This design was run with modified .lib files in place of the original ASAP7 PDK's. Gate delays, capacitances and power were changed (see the excerpt below), so these are not the results of the original ASAP7. The PDK's .lef, .gds and wire RC files are unchanged.

$ cat src/rtl/adc_sample_packer_if.sv
// Sample-stream and FIFO write-port bundles used by adc_sample_packer.
// The stream side has no backpressure, and the FIFO side reports full only.
interface adc_sample_if;
  logic [63:0] s_tdata;
  logic        s_tvalid;
  logic        s_first;
  logic        s_last;

  modport master (output s_tdata, s_tvalid, s_first, s_last);
  modport slave  (input  s_tdata, s_tvalid, s_first, s_last);
endinterface

interface adc_fifo_wr_if #(parameter int DATA_WIDTH = 512);
  logic                  m_wr_en;
  logic [DATA_WIDTH-1:0] m_wr_data;
  logic                  m_fifo_full;

  modport master (output m_wr_en, m_wr_data, input m_fifo_full);
  modport slave  (input m_wr_en, m_wr_data, output m_fifo_full);
endinterface

$ cat src/rtl/adc_sample_packer.sv
// Packs 64-bit samples into DATA_WIDTH-bit FIFO words, framing each capture with a header and a trailer.
// The stream cannot stall, so a write that meets a full FIFO is dropped and counted.
module adc_sample_packer #(
  parameter int          DATA_WIDTH    = 512,
  parameter logic [63:0] PAD_WORD      = 64'h0,
  parameter logic [31:0] HEADER_MAGIC  = 32'hC1A5_0001,
  parameter logic [31:0] TRAILER_MAGIC = 32'hC1A5_00FF
) (
  input  logic                 clk_245,
  input  logic                 clk_245_rst,
  adc_sample_if.slave          smp,
  adc_fifo_wr_if.master        fifo,
  input  logic [63:0]          timestamp,
  output logic                 busy,
  output logic                 overflow,
  output logic                 protocol_err,
  output logic [31:0]          capture_seq
);

  localparam int             LANES    = DATA_WIDTH / 64;
  localparam int             PW       = $clog2(LANES);
  localparam logic [PW-1:0]  TOP_LANE = PW'(LANES - 1);

  typedef enum logic [1:0] {IDLE = 2'd0, PACK = 2'd1, FLUSH = 2'd2, TRAIL = 2'd3} state_t;

  state_t                state_r, state_next_s;
  logic [PW-1:0]         lane_r;
  logic [DATA_WIDTH-1:0] buf_r, wr_data_r;
  logic [63:0]           ts_r;
  logic [31:0]           count_r, dropped_r, seq_r;
  logic                  wr_en_r, busy_r, overflow_r, proto_r;

  logic [DATA_WIDTH-1:0] word_pack_s, word_flush_s, wr_word_s;
  logic                  wr_req_s, drop_s, start_s;

  function automatic logic [DATA_WIDTH-1:0] build_header(input logic [63:0] ts, input logic [31:0] seq);
    logic [DATA_WIDTH-1:0] w;
    w = '0;
    w[DATA_WIDTH-1 -: 128] = {ts, seq, HEADER_MAGIC};
    return w;
  endfunction

  function automatic logic [DATA_WIDTH-1:0] build_trailer(input logic [63:0] ts, input logic [31:0] seq,
                                                          input logic [31:0] cnt, input logic [31:0] drp);
    logic [DATA_WIDTH-1:0] w;
    w = '0;
    w[DATA_WIDTH-1 -: 192] = {ts, seq, TRAILER_MAGIC, cnt, drp};
    return w;
  endfunction

  assign start_s = smp.s_tvalid && smp.s_first;
  assign drop_s  = wr_req_s && fifo.m_fifo_full;

  // Lanes above the pointer hold earlier samples; the pointer lane takes the new sample; lower lanes pad.
  always_comb begin
    word_pack_s  = '0;
    word_flush_s = '0;
    for (int i = 0; i < LANES; i++) begin
      if (PW'(i) > lane_r) begin
        word_pack_s[i*64 +: 64]  = buf_r[i*64 +: 64];
        word_flush_s[i*64 +: 64] = buf_r[i*64 +: 64];
      end else if (PW'(i) == lane_r) begin
        word_pack_s[i*64 +: 64]  = smp.s_tdata;
        word_flush_s[i*64 +: 64] = PAD_WORD;
      end else begin
        word_pack_s[i*64 +: 64]  = PAD_WORD;
        word_flush_s[i*64 +: 64] = PAD_WORD;
      end
    end
  end

  // State register.
  always_ff @(posedge clk_245 or posedge clk_245_rst) begin
    if (clk_245_rst) begin
      state_r <= IDLE;
    end else begin
      state_r <= state_next_s;
    end
  end

  // Next state and the write request launched this cycle.
  always_comb begin
    state_next_s = state_r;
    wr_req_s     = 1'b0;
    wr_word_s    = '0;
    case (state_r)
      IDLE: begin
        if (start_s) begin
          wr_req_s     = 1'b1;
          wr_word_s    = build_header(timestamp, seq_r);
          state_next_s = smp.s_last ? FLUSH : PACK;
        end else begin
          state_next_s = IDLE;
        end
      end
      PACK: begin
        if (smp.s_tvalid && (smp.s_last || (lane_r == '0))) begin
          wr_req_s     = 1'b1;
          wr_word_s    = word_pack_s;
          state_next_s = smp.s_last ? TRAIL : PACK;
        end else begin
          state_next_s = PACK;
        end
      end
      FLUSH: begin
        wr_req_s     = 1'b1;
        wr_word_s    = word_flush_s;
        state_next_s = TRAIL;
      end
      TRAIL: begin
        wr_req_s     = 1'b1;
        wr_word_s    = build_trailer(ts_r, seq_r, count_r, dropped_r);
        state_next_s = IDLE;
      end
      default: begin
        state_next_s = IDLE;
      end
    endcase
  end

  // Datapath, metadata counters and registered outputs.
  always_ff @(posedge clk_245 or posedge clk_245_rst) begin
    if (clk_245_rst) begin
      lane_r     <= TOP_LANE;
      buf_r      <= '0;
      wr_data_r  <= '0;
      ts_r       <= 64'd0;
      count_r    <= 32'd0;
      dropped_r  <= 32'd0;
      seq_r      <= 32'd0;
      wr_en_r    <= 1'b0;
      busy_r     <= 1'b0;
      overflow_r <= 1'b0;
      proto_r    <= 1'b0;
    end else begin
      busy_r <= (state_next_s != IDLE);
      if (wr_req_s && !fifo.m_fifo_full) begin
        wr_en_r   <= 1'b1;
        wr_data_r <= wr_word_s;
      end else begin
        wr_en_r <= 1'b0;
      end
      if (drop_s) begin
        overflow_r <= 1'b1;
      end
      if (start_s && (state_r != IDLE)) begin
        proto_r <= 1'b1;
      end
      // A header dropped at capture start is already the first dropped word.
      if (state_r == IDLE) begin
        if (start_s) begin
          dropped_r <= {31'd0, fifo.m_fifo_full};
        end
      end else if (drop_s && (dropped_r != 32'hFFFF_FFFF)) begin
        dropped_r <= dropped_r + 32'd1;
      end
      case (state_r)
        IDLE: begin
          if (start_s) begin
            buf_r[DATA_WIDTH-1 -: 64] <= smp.s_tdata;
            ts_r    <= timestamp;
            count_r <= 32'd1;
            lane_r  <= TOP_LANE - PW'(1);
          end
        end
        PACK: begin
          if (smp.s_tvalid) begin
            buf_r   <= word_pack_s;
            count_r <= count_r + 32'd1;
            lane_r  <= (smp.s_last || (lane_r == '0)) ? TOP_LANE : (lane_r - PW'(1));
            if (smp.s_last) begin
              ts_r <= timestamp;
            end
          end
        end
        FLUSH: begin
          lane_r <= TOP_LANE;
        end
        TRAIL: begin
          lane_r <= TOP_LANE;
          seq_r  <= seq_r + 32'd1;
        end
        default: begin
          lane_r <= TOP_LANE;
        end
      endcase
    end
  end

  assign fifo.m_wr_en   = wr_en_r;
  assign fifo.m_wr_data = wr_data_r;
  assign busy           = busy_r;
  assign overflow       = overflow_r;
  assign protocol_err   = proto_r;
  assign capture_seq    = seq_r;

endmodule

$ cat src/flat_wrapper.sv
// flat-port wrapper written by rule: the top's interface ports become plain ports
module adc_sample_packer_flat 
#(
  parameter int          DATA_WIDTH    = 512,
  parameter logic [63:0] PAD_WORD      = 64'h0,
  parameter logic [31:0] HEADER_MAGIC  = 32'hC1A5_0001,
  parameter logic [31:0] TRAILER_MAGIC = 32'hC1A5_00FF
)
  (clk_245, clk_245_rst, timestamp, busy, overflow, protocol_err, capture_seq, smp_s_tdata, smp_s_tvalid, smp_s_first, smp_s_last, fifo_m_wr_en, fifo_m_wr_data, fifo_m_fifo_full);
  adc_sample_if smp_i ();
  adc_fifo_wr_if #(.DATA_WIDTH(DATA_WIDTH)) fifo_i ();
  input  logic clk_245;
  input  logic clk_245_rst;
  input  logic [63:0] timestamp;
  output logic busy;
  output logic overflow;
  output logic protocol_err;
  output logic [31:0] capture_seq;
  input wire logic [$bits(smp_i.s_tdata)-1:0] smp_s_tdata;
  input wire logic [$bits(smp_i.s_tvalid)-1:0] smp_s_tvalid;
  input wire logic [$bits(smp_i.s_first)-1:0] smp_s_first;
  input wire logic [$bits(smp_i.s_last)-1:0] smp_s_last;
  output wire logic [$bits(fifo_i.m_wr_en)-1:0] fifo_m_wr_en;
  output wire logic [$bits(fifo_i.m_wr_data)-1:0] fifo_m_wr_data;
  input wire logic [$bits(fifo_i.m_fifo_full)-1:0] fifo_m_fifo_full;
  assign smp_i.s_tdata = smp_s_tdata;
  assign smp_i.s_tvalid = smp_s_tvalid;
  assign smp_i.s_first = smp_s_first;
  assign smp_i.s_last = smp_s_last;
  assign fifo_m_wr_en = fifo_i.m_wr_en;
  assign fifo_m_wr_data = fifo_i.m_wr_data;
  assign fifo_i.m_fifo_full = fifo_m_fifo_full;
  adc_sample_packer #(.DATA_WIDTH(DATA_WIDTH), .PAD_WORD(PAD_WORD), .HEADER_MAGIC(HEADER_MAGIC), .TRAILER_MAGIC(TRAILER_MAGIC)) u_core (.clk_245(clk_245), .clk_245_rst(clk_245_rst), .smp(smp_i), .fifo(fifo_i), .timestamp(timestamp), .busy(busy), .overflow(overflow), .protocol_err(protocol_err), .capture_seq(capture_seq));
endmodule
$ cat config.mk
export PLATFORM = asap7
export DESIGN_NAME = adc_sample_packer_flat
export DESIGN_NICKNAME = d
export VERILOG_FILES = /design/src/rtl/adc_sample_packer_if.sv /design/src/rtl/adc_sample_packer.sv /design/src/flat_wrapper.sv
export SDC_FILE = /design/constraint.sdc
export NUM_CORES = 2
export LEC_CHECK = 0
export BC_NLDM_LIB_FILES = /design/modified/asap7sc7p5t_AO_RVT_FF_nldm_211120.lib /design/modified/asap7sc7p5t_INVBUF_RVT_FF_nldm_220122.lib /design/modified/asap7sc7p5t_OA_RVT_FF_nldm_211120.lib /design/modified/asap7sc7p5t_SIMPLE_RVT_FF_nldm_211120.lib /design/modified/asap7sc7p5t_SEQ_RVT_FF_nldm_220123.lib
export BUFFER_PORTS_ARGS = -buffer_cell BUFx2_ASAP7_75t_R
export CORE_MARGIN = 2
export CORE_UTILIZATION = 50
export CORNER = BC
export CTS_BUF_LIST = BUFx4_ASAP7_75t_R BUFx8_ASAP7_75t_R BUFx16f_ASAP7_75t_R
export CTS_CLUSTER_DIAMETER = 50
export CTS_CLUSTER_SIZE = 10
export DETAILED_ROUTE_END_ITERATION = 10
export PLACE_DENSITY_LB_ADDON = 0.1
export SLEW_MARGIN = 15
export SYNTH_ARGS = -nofsm -noshare
export SYNTH_HDL_FRONTEND = slang
export SYNTH_SLANG_ARGS = --single-unit
$ cat constraint.sdc
# times in ps, capacitances in fF
create_clock -name clk_245 -period 2500 [get_ports clk_245]
set_input_delay 250 -clock clk_245 [delete_from_list [all_inputs] [get_ports clk_245]]
set_output_delay 250 -clock clk_245 [all_outputs]
set_load 1 [all_outputs]
$ cat asap7_excerpts/config.mk
# Excerpt of asap7/config.mk
# A value set with ?= is a default, which the design's own settings replace.
export DONT_USE_CELLS          = *x1p*_ASAP7* *xp*_ASAP7*
export DONT_USE_CELLS          += SDF* ICG*
export PLACE_DENSITY ?= 0.60
export MIN_ROUTING_LAYER       ?= M2
export MIN_CLK_ROUTING_LAYER   ?= M4
export MAX_ROUTING_LAYER       ?= M7
$ cat asap7_excerpts/tech.lef
# Excerpt of asap7/lef/asap7_tech_1x_201209.lef
LAYER M2
  TYPE ROUTING ;
  DIRECTION HORIZONTAL ;
  WIDTH 0.018 ;
  PITCH 0.045 0.036 ;
END M2
LAYER M3
  TYPE ROUTING ;
  DIRECTION VERTICAL ;
  PITCH 0.036 ;
  WIDTH 0.018 ;
END M3
LAYER M4
  TYPE ROUTING ;
  DIRECTION HORIZONTAL ;
  PITCH 0.048 ;
  WIDTH 0.024 ;
END M4
LAYER M5
  TYPE ROUTING ;
  DIRECTION VERTICAL ;
  PITCH 0.048 ;
  WIDTH 0.024 ;
END M5
LAYER M6
  TYPE ROUTING ;
  DIRECTION HORIZONTAL ;
  PITCH 0.064 ;
  WIDTH 0.032 ;
END M6
LAYER M7
  TYPE ROUTING ;
  DIRECTION VERTICAL ;
  PITCH 0.064 ;
  WIDTH 0.032 ;
  TYPE ROUTING ;
  DIRECTION VERTICAL ;
END M7
# Excerpt of asap7/lef/asap7sc7p5t_28_R_1x_220121a.lef
SITE asap7sc7p5t
  CLASS CORE ;
  SIZE 0.054 BY 0.270 ;
END asap7sc7p5t
$ cat asap7_excerpts/setRC.tcl
# Excerpt of asap7/setRC.tcl
# kohm/um and fF/um, for estimates until the routed wires are extracted.
set_layer_rc -layer M2 -resistance 4.62311E-02 -capacitance 1.84542E-01
set_layer_rc -layer M3 -resistance 3.63251E-02 -capacitance 1.53955E-01
set_layer_rc -layer M4 -resistance 2.03083E-02 -capacitance 1.89434E-01
set_layer_rc -layer M5 -resistance 1.93005E-02 -capacitance 1.71593E-01
set_layer_rc -layer M6 -resistance 1.18619E-02 -capacitance 1.76146E-01
set_layer_rc -layer M7 -resistance 1.25311E-02 -capacitance 1.47030E-01
set_wire_rc -signal -resistance 3.23151E-02 -capacitance 1.73323E-01
set_wire_rc -clock -resistance 5.13971E-02 -capacitance 1.44549E-01
$ cat asap7_excerpts/modified/cells.lib
/* modified .lib: these are not the original PDK's values */
/* An excerpt, not the whole library; the values are the modified ones that the flow read. It holds,
   for a selection of cell families, the type with the most total area after synthesis. It also
   covers part of the worst setup path after layout. Delay tables are given for some arcs of that
   path, cut to the rows and columns near its slews and loads. The other tables are samples, cut to
   their first index points. Units and nominal conditions, the same in each file, are given once.
   Other cells, attributes and tables are omitted. */
/* /design/modified/asap7sc7p5t_AO_RVT_FF_nldm_211120.lib (modified) */
library (asap7sc7p5t_AO_RVT_FF_nldm_211120) {
  delay_model : table_lookup;
  capacitive_load_unit (1,ff);
  leakage_power_unit : "1pW";
  time_unit : "1ps";
  voltage_unit : "1V";
  input_threshold_pct_fall : 50;
  input_threshold_pct_rise : 50;
  nom_voltage : 0.77;
  output_threshold_pct_fall : 50;
  output_threshold_pct_rise : 50;
  slew_lower_threshold_pct_fall : 10;
  slew_lower_threshold_pct_rise : 10;
  slew_upper_threshold_pct_fall : 90;
  slew_upper_threshold_pct_rise : 90;
  lu_table_template (delay_template_7x7_x1) {
    variable_1 : input_net_transition;
    variable_2 : total_output_net_capacitance;
  }
  power_lut_template (power_template_7x7_x1) {
    variable_1 : input_transition_time;
    variable_2 : total_output_net_capacitance;
  }
  cell (AO21x1_ASAP7_75t_R) {
    area : 0.08748;
    pin (Y) {
      direction : output;
      function : "(A1 * A2) + (B)";
      max_capacitance : 46.08;
      timing () {
        related_pin : "A1";
        timing_sense : positive_unate;
        timing_type : combinational;
        cell_rise (delay_template_7x7_x1) {
          index_1 ("80, 160, 320");
          index_2 ("0.72, 1.44");
          values ( \
            "16.1177, 18.1194", \
            "18.6313, 20.7933", \
            "20.7054, 23.1611" \
          );
        }
      }
    }
    pin (A1) {
      direction : input;
      capacitance : 0.706809;
    }
    pin (A2) {
      direction : input;
      capacitance : 0.722957;
    }
    pin (B) {
      direction : input;
      capacitance : 0.723288;
    }
  }
  cell (AO32x1_ASAP7_75t_R) {
    area : 0.11664;
    leakage_power () {
      value : 59.166;
    }
    pin (Y) {
      direction : output;
      function : "(A1 * A2 * A3) + (B1 * B2)";
      max_capacitance : 46.08;
      internal_power () {
        related_pin : "B2";
        when : "(!A1 * !A2 * !A3 * B1)";
        rise_power (power_template_7x7_x1) {
          index_1 ("5, 10");
          index_2 ("0.72, 1.44, 2.88");
          values ( \
            "0.127524, 0.132164, 0.137428", \
            "0.123896, 0.12821, 0.133435" \
          );
        }
      }
    }
    pin (A1) {
      direction : input;
      capacitance : 0.633764;
    }
    pin (A2) {
      direction : input;
      capacitance : 0.5355;
    }
    pin (A3) {
      direction : input;
      capacitance : 0.589891;
    }
    pin (B1) {
      direction : input;
      capacitance : 0.553936;
    }
    pin (B2) {
      direction : input;
      capacitance : 0.505121;
    }
  }
}
/* /design/modified/asap7sc7p5t_INVBUF_RVT_FF_nldm_220122.lib (modified) */
library (asap7sc7p5t_INVBUF_RVT_FF_nldm_211120) {
  lu_table_template (delay_template_7x7_x1) {
    variable_1 : input_net_transition;
    variable_2 : total_output_net_capacitance;
  }
  power_lut_template (power_template_7x7_x1) {
    variable_1 : input_transition_time;
    variable_2 : total_output_net_capacitance;
  }
  cell (BUFx2_ASAP7_75t_R) {
    area : 0.0729;
    leakage_power () {
      value : 50.4476;
    }
    pin (Y) {
      direction : output;
      function : "A";
      max_capacitance : 92.16;
      timing () {
        related_pin : "A";
        timing_sense : positive_unate;
        timing_type : combinational;
        cell_rise (delay_template_7x7_x1) {
          index_1 ("5, 10");
          index_2 ("5.76, 11.52, 23.04");
          values ( \
            "10.0084, 14.0436, 21.9761", \
            "10.8085, 14.8429, 22.7733" \
          );
        }
      }
    }
    pin (A) {
      direction : input;
      capacitance : 0.490486;
    }
  }
  cell (BUFx6f_ASAP7_75t_R) {
    area : 0.1458;
    pin (Y) {
      direction : output;
      function : "A";
      max_capacitance : 184.32;
      timing () {
        related_pin : "A";
        timing_sense : positive_unate;
        timing_type : combinational;
        cell_rise (delay_template_7x7_x1) {
          index_1 ("160, 320");
          index_2 ("46.08, 92.16, 184.32");
          values ( \
            "26.0572, 36.8492, 58.4308", \
            "29.8035, 40.454, 62.0875" \
          );
        }
      }
    }
    pin (A) {
      direction : input;
      capacitance : 1.13319;
    }
  }
  cell (INVx1_ASAP7_75t_R) {
    area : 0.04374;
    leakage_power () {
      value : 23.1575;
    }
    pin (Y) {
      direction : output;
      function : "!A";
      max_capacitance : 46.08;
      internal_power () {
        related_pin : "A";
        rise_power (power_template_7x7_x1) {
          index_1 ("5, 10");
          index_2 ("0.72, 1.44");
          values ( \
            "0.13738, 0.141489", \
            "0.132274, 0.134746" \
          );
        }
      }
    }
    pin (A) {
      direction : input;
      capacitance : 0.813622;
    }
  }
  cell (INVx3_ASAP7_75t_R) {
    area : 0.0729;
    pin (Y) {
      direction : output;
      function : "!A";
      max_capacitance : 92.16;
      timing () {
        related_pin : "A";
        timing_sense : negative_unate;
        timing_type : combinational;
        cell_rise (delay_template_7x7_x1) {
          index_1 ("80, 160");
          index_2 ("46.08, 92.16");
          values ( \
            "49.8409, 78.7063", \
            "66.8886, 98.8654" \
          );
        }
      }
    }
    pin (A) {
      direction : input;
      capacitance : 2.33175;
    }
  }
}
/* /design/modified/asap7sc7p5t_OA_RVT_FF_nldm_211120.lib (modified) */
library (asap7sc7p5t_OA_RVT_FF_nldm_211120) {
  lu_table_template (delay_template_7x7_x1) {
    variable_1 : input_net_transition;
    variable_2 : total_output_net_capacitance;
  }
  cell (OA211x2_ASAP7_75t_R) {
    area : 0.11664;
    leakage_power () {
      value : 114.265;
    }
    pin (Y) {
      direction : output;
      function : "(A1 * B * C) + (A2 * B * C)";
      max_capacitance : 92.16;
      timing () {
        related_pin : "A1";
        timing_sense : positive_unate;
        timing_type : combinational;
        cell_rise (delay_template_7x7_x1) {
          index_1 ("5, 10, 20");
          index_2 ("1.44, 2.88, 5.76");
          values ( \
            "14.3257, 16.4602, 19.9856", \
            "15.3762, 17.4399, 20.9823", \
            "17.399, 19.5128, 23.0418" \
          );
        }
      }
    }
    pin (A1) {
      direction : input;
      capacitance : 0.557401;
    }
    pin (A2) {
      direction : input;
      capacitance : 0.587532;
    }
    pin (B) {
      direction : input;
      capacitance : 0.450128;
    }
    pin (C) {
      direction : input;
      capacitance : 0.460679;
    }
  }
}
/* /design/modified/asap7sc7p5t_SIMPLE_RVT_FF_nldm_211120.lib (modified) */
library (asap7sc7p5t_SIMPLE_RVT_FF_nldm_250407) {
  lu_table_template (delay_template_7x7) {
    variable_1 : input_net_transition;
    variable_2 : total_output_net_capacitance;
  }
  cell (AND2x2_ASAP7_75t_R) {
    area : 0.08748;
    cell_leakage_power : 97.7868;
    leakage_power () {
      value : 97.7868;
    }
    pin (Y) {
      direction : output;
      function : "(A * B)";
      max_capacitance : 92.16;
    }
    pin (A) {
      direction : input;
      capacitance : 0.605114;
    }
    pin (B) {
      direction : input;
      capacitance : 0.617402;
    }
  }
  cell (AND4x1_ASAP7_75t_R) {
    area : 0.10206;
    pin (Y) {
      direction : output;
      function : "(A * B * C * D)";
      max_capacitance : 46.08;
      timing () {
        related_pin : "C";
        timing_sense : positive_unate;
        timing_type : combinational;
        cell_rise (delay_template_7x7) {
          index_1 ("5, 10, 20");
          index_2 ("5.76, 11.52, 23.04");
          values ( \
            "27.2631, 38.6068, 60.731", \
            "27.812, 39.1511, 61.2882", \
            "28.8592, 40.1986, 62.3333" \
          );
        }
      }
    }
    pin (A) {
      direction : input;
      capacitance : 0.703621;
    }
    pin (B) {
      direction : input;
      capacitance : 0.656829;
    }
    pin (C) {
      direction : input;
      capacitance : 0.654959;
    }
    pin (D) {
      direction : input;
      capacitance : 0.67416;
    }
  }
  cell (NAND2x1_ASAP7_75t_R) {
    area : 0.08748;
    cell_leakage_power : 61.3392;
    leakage_power () {
      value : 61.3392;
    }
    pin (Y) {
      direction : output;
      function : "(!A) + (!B)";
      max_capacitance : 46.08;
      timing () {
        related_pin : "A";
        timing_sense : negative_unate;
        timing_type : combinational;
        cell_rise (delay_template_7x7) {
          index_1 ("5, 10, 20");
          index_2 ("0.72, 1.44, 2.88");
          values ( \
            "6.97945, 8.78148, 12.2844", \
            "8.45458, 10.2674, 13.7941", \
            "11.0649, 13.2218, 16.8876" \
          );
        }
      }
    }
    pin (A) {
      direction : input;
      capacitance : 0.884764;
    }
    pin (B) {
      direction : input;
      capacitance : 0.886051;
    }
  }
  cell (NOR2x1_ASAP7_75t_R) {
    area : 0.08748;
    cell_leakage_power : 43.5793;
    leakage_power () {
      value : 43.5793;
    }
    pin (Y) {
      direction : output;
      function : "(!A * !B)";
      max_capacitance : 46.08;
      timing () {
        related_pin : "B";
        timing_sense : negative_unate;
        timing_type : combinational;
        cell_fall (delay_template_7x7) {
          index_1 ("80, 160");
          index_2 ("0.72, 1.44, 2.88, 5.76");
          values ( \
            "10.9084, 14.3535, 19.9111, 28.6298", \
            "14.0527, 18.5947, 25.8559, 37.291" \
          );
        }
      }
    }
    pin (A) {
      direction : input;
      capacitance : 1.01318;
    }
    pin (B) {
      direction : input;
      capacitance : 1.0269;
    }
  }
  cell (OR3x1_ASAP7_75t_R) {
    area : 0.08748;
    cell_leakage_power : 69.1664;
    leakage_power () {
      value : 69.1664;
    }
    pin (Y) {
      direction : output;
      function : "(A) + (B) + (C)";
      max_capacitance : 46.08;
      timing () {
        related_pin : "A";
        timing_sense : positive_unate;
        timing_type : combinational;
        cell_rise (delay_template_7x7) {
          index_1 ("5, 10");
          index_2 ("0.72, 1.44, 2.88");
          values ( \
            "5.5919, 6.75702, 8.94085", \
            "6.37963, 7.54622, 9.73426" \
          );
        }
      }
    }
    pin (A) {
      direction : input;
      capacitance : 0.581789;
    }
    pin (B) {
      direction : input;
      capacitance : 0.545736;
    }
    pin (C) {
      direction : input;
      capacitance : 0.575179;
    }
  }
  cell (TIEHIx1_ASAP7_75t_R) {
    area : 0.04374;
    cell_leakage_power : 0.709174;
    leakage_power () {
      value : 0.709174;
    }
    pin (H) {
      direction : output;
      function : "1";
    }
  }
  cell (XNOR2x2_ASAP7_75t_R) {
    area : 0.16038;
    cell_leakage_power : 78.7262;
    leakage_power () {
      value : 78.7262;
    }
    pin (Y) {
      direction : output;
      function : "(A * B) + (!A * !B)";
      max_capacitance : 92.16;
      timing () {
        related_pin : "A";
        timing_sense : non_unate;
        timing_type : combinational;
        cell_rise (delay_template_7x7) {
          index_1 ("5, 10");
          index_2 ("1.44, 2.88, 5.76");
          values ( \
            "19.0765, 21.1625, 24.9076", \
            "20.1394, 22.2304, 25.9718" \
          );
        }
      }
    }
    pin (A) {
      direction : input;
      capacitance : 1.16882;
    }
    pin (B) {
      direction : input;
      capacitance : 1.09549;
    }
  }
}
/* /design/modified/asap7sc7p5t_SEQ_RVT_FF_nldm_220123.lib (modified) */
library (asap7sc7p5t_SEQ_RVT_FF_nldm_220123) {
  lu_table_template (delay_template_7x7) {
    variable_1 : input_net_transition;
    variable_2 : total_output_net_capacitance;
  }
  power_lut_template (passive_power_template_7x1) {
    variable_1 : input_transition_time;
  }
  cell (DFFASRHQNx1_ASAP7_75t_R) {
    area : 0.37908;
    leakage_power () {
      value : 165.884;
    }
    pin (QN) {
      direction : output;
      function : "IQN";
      max_capacitance : 46.08;
      timing () {
        related_pin : "CLK";
        timing_sense : non_unate;
        timing_type : rising_edge;
        cell_rise (delay_template_7x7) {
          index_1 ("5, 10, 20");
          index_2 ("0.72, 1.44");
          values ( \
            "18.1025, 19.8331", \
            "18.8449, 20.5805", \
            "20.1717, 21.9075" \
          );
        }
      }
    }
    pin (CLK) {
      direction : input;
      capacitance : 0.447805;
      internal_power () {
        when : "(!D * !RESETN * !SETN * !QN)";
        rise_power (passive_power_template_7x1) {
          index_1 ("5, 10");
          values ( \
            "0.37464, 0.369219" \
          );
        }
      }
    }
    pin (D) {
      direction : input;
      capacitance : 0.554852;
    }
    pin (RESETN) {
      direction : input;
      capacitance : 0.714589;
    }
    pin (SETN) {
      direction : input;
      capacitance : 1.03637;
    }
    ff (IQN,IQNN) {
      clear : "!SETN";
      clocked_on : "CLK";
      next_state : "!D";
      preset : "!RESETN";
    }
  }
}
# results with the modified .lib
# The excerpt's cells in the synthesized netlist
# cell_type n area_um2
set synth_cells_by_type {}
lappend synth_cells_by_type {DFFASRHQNx1 1129 427.981}
lappend synth_cells_by_type {INVx1 1074 46.977}
lappend synth_cells_by_type {AO32x1 387 45.140}
lappend synth_cells_by_type {BUFx2 599 43.667}
lappend synth_cells_by_type {AO21x1 499 43.653}
lappend synth_cells_by_type {AND2x2 363 31.755}
lappend synth_cells_by_type {OA211x2 225 26.244}
lappend synth_cells_by_type {NOR2x1 299 26.157}
lappend synth_cells_by_type {NAND2x1 183 16.009}
lappend synth_cells_by_type {OR3x1 63 5.511}
lappend synth_cells_by_type {XNOR2x2 30 4.811}
lappend synth_cells_by_type {AND4x1 39 3.980}
lappend synth_cells_by_type {BUFx6f 3 0.437}
lappend synth_cells_by_type {TIEHIx1 1 0.044}
lappend synth_cells_by_type {{types not in the excerpt (26)} 1157 144.094}
lappend synth_cells_by_type {total 6051 866.460}

# Worst setup path after layout, arc by arc
# Loads are pin plus wire capacitance. Wire resistance can move a delay away from a plain table lookup.
dict set report layout_launch {
  path_kind {in2reg}
  input_arrival_ps 250.0
}
# cell_type pins edge_in_out input_wire_delay_ps in_slew_ps fanout load_cap_fF arc_delay_ps out_arrival_ps
set layout_arcs {}
lappend layout_arcs {BUFx2 {A to Y} {rise to rise} 0.3 0.9 11 10.91 12.5 262.8}
lappend layout_arcs {AND4x1 {C to Y} {rise to rise} 0.8 19.5 13 18.97 51.9 315.5}
lappend layout_arcs {NOR2x1 {B to Y} {rise to fall} 2.2 91.8 2 2.39 18.7 336.5}
lappend layout_arcs {AO31x2 {A3 to Y} {fall to fall} 0.2 27.5 50 49.09 33.3 369.9}
lappend layout_arcs {INVx3 {A to Y} {fall to rise} 33.8 153.0 85 85.53 66.9 470.7}
lappend layout_arcs {BUFx6f {A to Y} {rise to rise} 54.1 228.8 82 82.47 23.8 548.5}
lappend layout_arcs {AO21x1 {A1 to Y} {rise to rise} 51.6 165.0 1 0.75 18.8 618.9}
dict set report layout_capture {
  t_arrival_ps 619.0
  required_ps 2533.5
  slack_ps 1914.5
}

# results with the modified .lib
==> impl_metrics.csv <==
group,metric,value,unit
run_status,status,"finished clean",
clocking,clockRootBuffer,"BUFx8",
setup_path,cp_max_fo,85,
floorplanning,dieArea,2080,sq um
power_and_ir_drop,p_clk_share,31.1,%
detailed_routing,drt-initial-drc-count,2389,
floorplanning,start_util,50.5,%
layout,register_area,428,sq um
power_and_ir_drop,max-vdd-ir-drop,1.34,mV
layout,fillers,9015,
detailed_routing,firstDrtPassIters,5,
power_and_ir_drop,power.share.combinational,36.2,%
sta,maxSlewViolCount,0,
placed_design,gp_congestion,0.586,
synth,synthTopCellsByArea,"DFFASRHQNx1 49%, INVx1 5.4%, AO32x1 5.2%",
setup_path,cp_slowest_cell,"INVx3",
floorplanning,rows,153,
synth,synth_ff_type,"DFFASRHQNx1",
synth,synth_seq_area_share,49.4,%
layout,diodes,0,
synth,avgSynthCellArea,0.143,sq um
power_and_ir_drop,seqPwrFrac,32.7,%
clocking,cts_made_buffers,130,
detailed_routing,drt-total-wl,26.6,mm
setup_path,arrival,619,ps
clocking,cts_htree_levels,4,
placed_design,placed_area,939,sq um
layout,stdcell_count,7843,
synth,yosys.area.top_type,"DFFASRHQNx1",
setup_path,startpoint_type,"input port",
layout,syn_to_final_growth,14.0,%
layout,drive_gt1_share,25.3,%
synth,synth_common_cells,"1,129 x DFFASRHQNx1, 1,074 x INVx1, 599 x BUFx2",
floorplanning,core,1720,sq um
synth,async_reset_ff_share,100,%
layout,utilization,57.6,%
sta,worst_pin_slew,282,ps
clocking,ctsResizeCount,0,
global_route,grt.overflow.total,0,
power_and_ir_drop,powerDensity,3010,nW/um^2
synth,yosys_warnings,1,
global_route,grt_pass1_wl,37.7,mm
detailed_routing,avgRoutedWirePerCell,3.39,microns
sta,hold_viol_final,0,
detailed_routing,via_per_inst,8.67,
floorplanning,ioPinCount,682,
hold_path,hp-class,"reg -> reg",
power_and_ir_drop,p_leak,0.385,uW
detailed_routing,route.detailed.drc,0,
floorplanning,die_x,45.6,microns
layout,finish.instance_area,988,sq um
detailed_routing,ant_nets,0,
clocking,cts_sinks,1129,
setup_path,path_cells,"BUFx2 -> AND4x1 -> NOR2x1 -> AO31x2 -> INVx3 -> BUFx6f -> AO21x1",
detailed_routing,vias,68000,
synth,syn_inst,6051,
clocking,hold_buffers,0,
global_route,grt_pass1_vias,56400,
setup_path,slowest_delay,67,ps
sta,slew-limit-headroom,12.0,%
synth,synth.most_common_cell,"DFFASRHQNx1",
layout,num-nets-final,7580,
floorplanning,die_y,45.6,microns
setup_path,worstSetupEndpointType,"register",
run,drv_cap,0,
clocking,postCtsSetupRepairBufs,0,
synth,ys_seq_elements,1129,
clocking,cts_tree,"done",
power_and_ir_drop,p_switching,987,uW
global_route,grt_max_degree,148,
power_and_ir_drop,swShare,33.2,%
synth,yosysUniqueCellTypes,40,
setup_path,path_class,"in -> reg",
clocking,insertion_delay,47,ps
placed_design,io_buffers,681,
sta,setup_viol,0,
sta,period_needed,585,ps
global_route,track_usage,14.7,%
setup_path,crit_required,2534,ps
sta,fmax,1710,MHz
power_and_ir_drop,p_int,1990,uW
synth,synth.cell_area,866,sq um
synth,yosysTopAreaCellShare,49.4,%
placed_design,hpwl,17.0,mm
clocking,clkTransAtPathRegs,5,ps
sta,finalWorstSetupSlack,1915,ps
layout,multiInputGateArea,347,sq um
sta,timing.setup.tns,0,ps
sta,post-route-period-util,23.4,%
clocking,cts.path.max_buffers,3,
sta,rsz0062_at_grt,"false",
sta,clock-skew-final,5.87,ps
placed_design,dp_slack,1909,ps
placed_design,place_inst,7688,
==> cell type report <==
cell class                      instances  share of cell area [%]
Timing Repair Buffer                  749                    6.05
Multi-Input combinational cell       3233                    35.1
Tap cell                              383                    1.13
Inverter                             1074                    4.76
Tie cell                             1129                    5.00
Sequential cell                      1129                    43.3
Clock buffer                          136                    4.38
Clock inverter                         10                   0.242
==> power by group through the flow <==
stage	Clock, uW	Sequential, uW	Combinational (uW)
after floorplan	0	978	881
after global placement	0	977	1040
after detailed placement	0	975	1050
after CTS	925	972	1060
after global routing	947	981	1120
final	924	973	1080
==> critical path, delay by kind of cell <==
kind | cells | cell delay, ps
AO/OA/AOI/OAI | 2 | 52
buffers and inverters | 3 | 103
AND/OR/NAND/NOR | 2 | 71
==> worst paths after layout <==
kind	slack [ps]	startpoint	endpoint	depth (start not counted)
min	20	u_core.protocol_err$_DFFE_PP0P_	u_core.protocol_err$_DFFE_PP0P_	1
min in group asynchronous	231	clk_245_rst	u_core.buf_r[248]$_DFFE_PP0P_	2
max in group asynchronous	1994	clk_245_rst	u_core.fifo.m_wr_data[424]$_DFFE_PP0P_	6
max	1915	smp_s_tvalid	u_core.fifo.m_wr_data[246]$_DFFE_PP0P_	7
min reg2reg	20	u_core.protocol_err$_DFFE_PP0P_	u_core.protocol_err$_DFFE_PP0P_	1
max reg2reg	2066	u_core.state_r[1]$_DFF_PP0_	u_core.fifo.m_wr_data[246]$_DFFE_PP0P_	6
==> metal layers <==
| metal | global-route usage [%] | part of all wire, % | up-vias | wire [microns] |
|---|---|---|---|---|
| M7 | 0 | 0 | - | 0 |
| M6 | 0 | 0.011 | 0 | 3 |
| M5 | 3.31 | 3.5 | 12 | 919 |
| M4 | 5.34 | 16 | 764 | 4180 |
| M3 | 29.4 | 48 | 6444 | 12900 |
| M2 | 34.0 | 32 | 38400 | 8630 |
| M1 | - | - | 22400 | - |
==> logic make-up (layout without fill, tap and decap cells) <==
group / after synthesis / after routing / share of synthesized area, %
xor gates and xnor gates: 37 / 37 / 0.685
other: 1 / 1129 / 0.00505
AOI/OAI and AO/OA: 1970 / 1970 / 26.6
DFF: 1129 / 1129 / 49.4
buffers and inverters: 1688 / 1969 / 10.6
and+or+nand+nor: 1226 / 1226 / 12.6
==> stage by stage <==
step / power, uW / hold WS [ps]
after floorplan: 1860 / 18.3
after global placement: 2010 / 18.9
after detailed placement: 2030 / 19.3
after CTS: 2950 / 19.6
after global routing: 3040 / 20.1
final: 2970 / 19.7
==> registers in the layout, indices dropped and copies added, names as in the netlist <==
name,count
u_core.state_r,2
u_core.busy,1
u_core.overflow,1
u_core.fifo.m_wr_en,1
u_core.protocol_err,1
u_core.buf_r,448
u_core.dropped_r,32
u_core.capture_seq,32
u_core.lane_r,3
u_core.fifo.m_wr_data,512
u_core.count_r,32
u_core.ts_r,64
==> placed cells by master (no fill, tap or decap), types with 147 or more instances in the layout <==
| master | instances |
|---|---|
| AND2x2 | 363 |
| AND3x1 | 190 |
| AO21x1 | 497 |
| AO32x1 | 387 |
| BUFx16f | 147 |
| BUFx2 | 681 |
| DFFASRHQNx1 | 1129 |
| INVx1 | 1072 |
| NAND2x1 | 178 |
| NOR2x1 | 299 |
| OA211x2 | 225 |
| OA21x2 | 202 |
| TIEHIx1 | 1129 |
No activity file was read; power rests on OpenSTA's default activity.
